[src/rtl/instruction_fetch_memory.sv]
// instruction_fetch_memory
//   Byte-addressed instruction store for the fetch stage. A fetch is accepted
//   on fetchReq && fetchReady && !flush, the PC is latched, and after
//   WAIT_STATES extra cycles a one-cycle instrValid pulse presents the
//   little-endian, zero-extended instruction word (or a fault for misaligned /
//   out-of-range PCs). A byte-wide load port writes the array in every state.
//
// Ports
//   clk          clock, all state changes on the rising edge
//   rst          synchronous active-high reset (does not clear memory)
//   fetchReq     fetch request
//   currentPc    byte address of the requested instruction
//   fetchReady   fetch can be accepted this cycle (decoded from state only)
//   instrValid   one-cycle pulse qualifying instruction / fault
//   instruction  fetched word, held between responses
//   fault        misaligned or out-of-range PC, held between responses
//   flush        abandon any pending fetch, block acceptance this cycle
//   loadEn       write loadByte to loadAddr
//   loadAddr     byte address of the write (out-of-range writes dropped)
//   loadByte     write data
//
// state  | meaning
// -------+---------------------------------------------------------------
// S_IDLE | nothing pending, ready for a fetch
// S_WAIT | fetch accepted, counting down wait states, not ready
// S_RESP | response presented this cycle, ready for the next fetch
module instruction_fetch_memory #(
  parameter int         ADDR_WIDTH  = 64,
  parameter int         DATA_WIDTH  = 64,
  parameter int         INSTR_BYTES = 4,
  parameter int         DEPTH_BYTES = 256,
  parameter int         WAIT_STATES = 0,
  parameter logic [7:0] INIT_BYTE   = 8'h00
) (
  input  logic                  clk,
  input  logic                  rst,
  input  logic                  fetchReq,
  input  logic [ADDR_WIDTH-1:0] currentPc,
  output logic                  fetchReady,
  output logic                  instrValid,
  output logic [DATA_WIDTH-1:0] instruction,
  output logic                  fault,
  input  logic                  flush,
  input  logic                  loadEn,
  input  logic [ADDR_WIDTH-1:0] loadAddr,
  input  logic [7:0]            loadByte
);

  localparam int IDX_W = (DEPTH_BYTES > 1) ? $clog2(DEPTH_BYTES) : 1;
  localparam logic [ADDR_WIDTH-1:0] DEPTH_A    = ADDR_WIDTH'(DEPTH_BYTES);
  localparam logic [ADDR_WIDTH-1:0] LAST_PC    = ADDR_WIDTH'(DEPTH_BYTES - INSTR_BYTES);
  localparam logic [ADDR_WIDTH-1:0] ALIGN_MASK = ADDR_WIDTH'(INSTR_BYTES - 1);
  localparam logic [3:0] CNT_LOAD = (WAIT_STATES > 0) ? 4'(WAIT_STATES - 1) : 4'd0;

  typedef enum logic [1:0] {
    S_IDLE = 2'd0,
    S_WAIT = 2'd1,
    S_RESP = 2'd2
  } state_t;

  // Where an accepted fetch goes first: straight to the response when there
  // are no wait states.
  localparam state_t FIRST_STATE = (WAIT_STATES > 0) ? S_WAIT : S_RESP;

  logic [7:0] mem [DEPTH_BYTES] = '{default: INIT_BYTE};

  state_t                  state;
  state_t                  state_next;
  logic [3:0]              cnt;
  logic [ADDR_WIDTH-1:0]   pc_q;
  logic                    accept;
  logic [ADDR_WIDTH-1:0]   sample_pc;
  logic [IDX_W-1:0]        rd_base;
  logic [DATA_WIDTH-1:0]   rd_word;
  logic                    rsp_fault;

  assign accept = fetchReq && fetchReady && !flush;

  // With no wait states the response edge is the acceptance edge, so the
  // PC being latched on that edge has to be taken straight from the port.
  assign sample_pc = (WAIT_STATES == 0) ? currentPc : pc_q;
  assign rd_base   = sample_pc[IDX_W-1:0];

  // Full-width compare: a huge PC must never alias into the array.
  assign rsp_fault = ((sample_pc & ALIGN_MASK) != '0) || (sample_pc > LAST_PC);

  always_comb begin
    rd_word = '0;
    for (int k = 0; k < INSTR_BYTES; k++) begin
      rd_word[8*k +: 8] = mem[rd_base + IDX_W'(k)];
    end
  end

  // Load port is independent of reset and FSM state.
  always_ff @(posedge clk) begin
    if (loadEn && (loadAddr < DEPTH_A)) begin
      mem[loadAddr[IDX_W-1:0]] <= loadByte;
    end
  end

  always_ff @(posedge clk) begin
    if (rst) begin
      state <= S_IDLE;
    end else begin
      state <= state_next;
    end
  end

  always_comb begin
    state_next = state;
    if (flush) begin
      state_next = S_IDLE;
    end else begin
      case (state)
        S_IDLE:  if (accept) state_next = FIRST_STATE;
        S_WAIT:  if (cnt == 4'd0) state_next = S_RESP;
        S_RESP:  state_next = accept ? FIRST_STATE : S_IDLE;
        default: state_next = S_IDLE;
      endcase
    end
  end

  always_comb begin
    fetchReady = (state != S_WAIT);
    instrValid = (state == S_RESP);
  end

  // Wait counter, latched PC and response registers. The array read uses the
  // pre-edge memory contents, so a same-edge load returns the old byte.
  always_ff @(posedge clk) begin
    if (rst) begin
      cnt         <= 4'd0;
      pc_q        <= '0;
      instruction <= '0;
      fault       <= 1'b0;
    end else begin
      if (flush) begin
        cnt <= 4'd0;
      end else if (accept) begin
        cnt  <= CNT_LOAD;
        pc_q <= currentPc;
      end else if ((state == S_WAIT) && (cnt != 4'd0)) begin
        cnt <= cnt - 4'd1;
      end

      if (state_next == S_RESP) begin
        instruction <= rsp_fault ? '0 : rd_word;
        fault       <= rsp_fault;
      end
    end
  end

endmodule

[config.mk]
export PLATFORM = asap7
export DESIGN_NAME = instruction_fetch_memory
export DESIGN_NICKNAME = d
export VERILOG_FILES = /design/src/rtl/instruction_fetch_memory.sv
export SDC_FILE = /design/constraint.sdc
export NUM_CORES = 2
export LEC_CHECK = 0
export BUFFER_PORTS_ARGS = -buffer_cell BUFx2_ASAP7_75t_R
export CAP_MARGIN = 10
export CELL_PAD_IN_SITES_DETAIL_PLACEMENT = 1
export CELL_PAD_IN_SITES_GLOBAL_PLACEMENT = 1
export CORE_MARGIN = 1.5
export CORE_UTILIZATION = 30
export CORNER = WC
export DETAILED_ROUTE_END_ITERATION = 12
export GPL_TIMING_DRIVEN = 0
export PLACE_DENSITY_LB_ADDON = 0.05
export SLEW_MARGIN = 20
export SYNTH_ARGS = -nofsm -noshare
export SYNTH_HDL_FRONTEND = slang
export SYNTH_SLANG_ARGS = --single-unit
[constraint.sdc]
# times in ps, capacitances in fF
create_clock -name clk -period 810 [get_ports clk]
set_clock_uncertainty 20 [all_clocks]
set_input_delay 40.5 -clock clk [delete_from_list [all_inputs] [get_ports clk]]
set_output_delay 40.5 -clock clk [all_outputs]
set_load 5 [all_outputs]
==> flow_summary.toml <==
[synthesis]
yosysSeqAreaShare = 0.265
synth_top_area_frac = 0.265
syn_avg_cell_area_um2 = 0.112
ys_seq_elements = 2087
synth_ff_type = "DFFHQNx1"
netlist_instances = 20500
syn_area_um2 = 2300
synth_area_leaders = "DFFHQNx1, NAND2x1, OA211x2"
yosysWarnings = 1
synthArstFlopShare = 0
ys_types = 41
netlist.top_cell.by_area = "DFFHQNx1"

[cts]
clockRootBuffer = "BUFx24"
cts_made_buffers = 135
insertion_delay_ps = 236
clk_path_buf_depth = 4
cts.sinks = 2087
htree_levels = 4
cts_tree = "built"
path_clk_slew_ps = 22

[power_and_ir_drop]
p_total_mw = 7.56
p_leak_nw = 34100
ir_worst_vdd_v = 0.00199
powerDensity_nw_per_um2 = 2910

[route]
firstDrtPassIters = 9
first_iter_violations = 15500
wl_um = 297000
drc_errors = 0
ant_nets = 0
wl_per_cell_um = 12.9
via_per_inst = 14.6
vias = 335000

[floorplanning]
ios = 208
die-height_um = 90.5
die_width_um = 90.5
core-area_um2 = 7620
rows = 323
die-area_um2 = 8190
initial_core_util = 0.301

[sta]
fin_ws_ps = -159
slew_headroom = -0.170
tightest_slew_ps = 374
min_period_ps = 969
finalSetupViolations = 32
hold_viol_final = 0
min_period_over_period = 1.20
rsz0062_at_grt = "yes"
fmax_mhz = 1030
whs_ps = 30.2
slew_viol_final = 263

[worst_setup_path]
cp_max_fo = 10
cp-end-kind = "register"
cp.required_ps = 963
path_class = "in2reg"
arrival_ps = 1122
startpoint_type = "input pin"

[final_layout]
nets = 21900
drive_gt1_frac = 0.441
multiInputGateArea_um2 = 1450
num-fill-cells = 44900
regArea_um2 = 609
diodes = 0
area_growth_pct = 13.3

[placement]
hpwl_um = 231000
io_buffers = 163
place.gp.congestion = 1.05

[global_route]
grt_pass1_vias = 215000
grtUsagem3 = 0.554
top_usage_layer = "M2"
grt_max_degree = 23
globalRoutem2Util = 0.592
gr-usage-all-layers = 0.408
grt_pass1_wl_um = 329000
use_m4 = 0.380
grt_overflow = 0

[worst_hold_path]
hp-class = "in2reg"

[run_status]
violations = "slew limit, setup timing"
status = "complete, but fails checks"

[job]
max_cap_violations = 0
## metal layers
| layer | routed length, µm | share of wire |
|---|---|---|
| M2 | 68500 | 0.23 |
| M7 | 12100 | 0.041 |
| M4 | 58000 | 0.20 |
| M5 | 43300 | 0.15 |
| M6 | 23100 | 0.078 |
| M3 | 91900 | 0.31 |
## critical path, cell delays in order
cell      delay [ps]
BUFx2             43
BUFx2             84
BUFx3            131
BUFx3            137
BUFx3            133
BUFx4            142
OAI22x1           49
AOI221x1          40
AO32x1            78
OA211x2           75
OA31x2            74
AO21x1            38
## path summary, 6_finish.rpt
check | start | to | slack, ps | cells after the start
worst max-delay path | currentPc[2] | instruction[17] | -159 | 12
worst min-delay path | loadByte[3] | mem[207][3] | 30 | 5
worst max register to register | cnt[1] | instruction[28] | 51 | 9
worst min register to register | cnt[3] | cnt[3] | 61 | 1
## area by class of cell
type | count | share of cell area
multi-input cells | 14600 | 0.557
flip-flops and latches | 2087 | 0.234
repair buffers | 1103 | 0.0720
plain buffers | 2278 | 0.0704
clock buffers | 200 | 0.0269
inverters | 1470 | 0.0247
well taps | 1133 | 0.0127
clock inverters | 28 | 0.00209
tie cells | 32 | 0.000538
## registers in the layout, summed over array words and instances, names as in the netlist
register / cells
mem: 2048
instruction: 32
cnt: 4
state: 2
fault: 1
## synthesized netlist by cell type (12+ instances only)
master / n
BUFx4f: 29
XNOR2x2: 29
AO222x2: 29
OA21x2: 2829
INVx1: 1470
AO32x1: 50
AND4x1: 39
DFFHQNx1: 2087
BUFx6f: 51
AO21x1: 1211
OA211x2: 2675
AOI21x1: 46
OR4x1: 86
AOI22x1: 12
AND5x1: 31
OR2x2: 103
AO221x1: 349
AOI211x1: 21
OR5x1: 15
AND2x2: 208
OA33x2: 84
NOR2x1: 291
OA22x2: 21
OAI21x1: 15
AO22x1: 92
AND3x1: 299
BUFx2: 2024
OR3x1: 1206
NAND2x1: 4855
BUFx3: 206
## cell families (layout without fill, tap and decap cells)
group	count (synthesis)	after routing	share of synthesized area
and+or+nand+nor	7135	7135	0.273
AOI/OAI and AO/OA	7463	7463	0.355
other	1	32	0.0000190
DFF	2087	2087	0.265
buffers and inverters	3780	5079	0.105
xor gates and xnor gates	31	31	0.00217
## what timing repair did
item	4_1_cts	5_1_grt
pin swaps	1	7
hold buffers	95	0
setup buffers	1	0
resized for setup	292	193
hold endpoints to repair	1528	0
endpoints found under the setup margin	32	28
## cells in the final DEF (no fill, tap or decap), types with 86 or more instances in the layout
cell	instances
AND3x1	294
BUFx12	152
BUFx2	1836
AND2x2	208
BUFx6f	308
OA21x2	2829
OA211x2	2675
NAND2x1	4853
BUFx10	289
AO221x1	348
OR4x1	86
AO21x1	1204
BUFx4f	130
INVx1	1468
BUFx12f	126
DFFHQNx1	2087
BUFx24	143
AO22x1	92
BUFx3	562
NOR2x1	291
OR2x2	102
OR3x1	1204
## power by group
| part | switching (mW) | internal, mW |
|---|---|---|
| Sequential | 0.0000516 | 2.40 |
| Clock | 0.979 | 1.54 |
| Combinational | 1.90 | 0.709 |
| Total | 2.88 | 4.65 |
## through the flow
step | cell area (µm²) | cells | setup TNS [ps] | setup slack [ps] | util
6_report | 2600 | 23000 | -4105 | -159 | 0.341
5_1_grt | 2600 | 23000 | -41.2 | -13.9 | 0.341
4_1_cts | 2590 | 22900 | -26.0 | -22.9 | 0.340
3_5_place_dp | 2510 | 22600 | -49051 | -508 | 0.329
3_3_place_gp | 2340 | 21800 | -199281 | -559 | 0.307
2_1_floorplan | 2300 | 20500 | 0 | 138 | -
(Power assumes the default switching activity.)
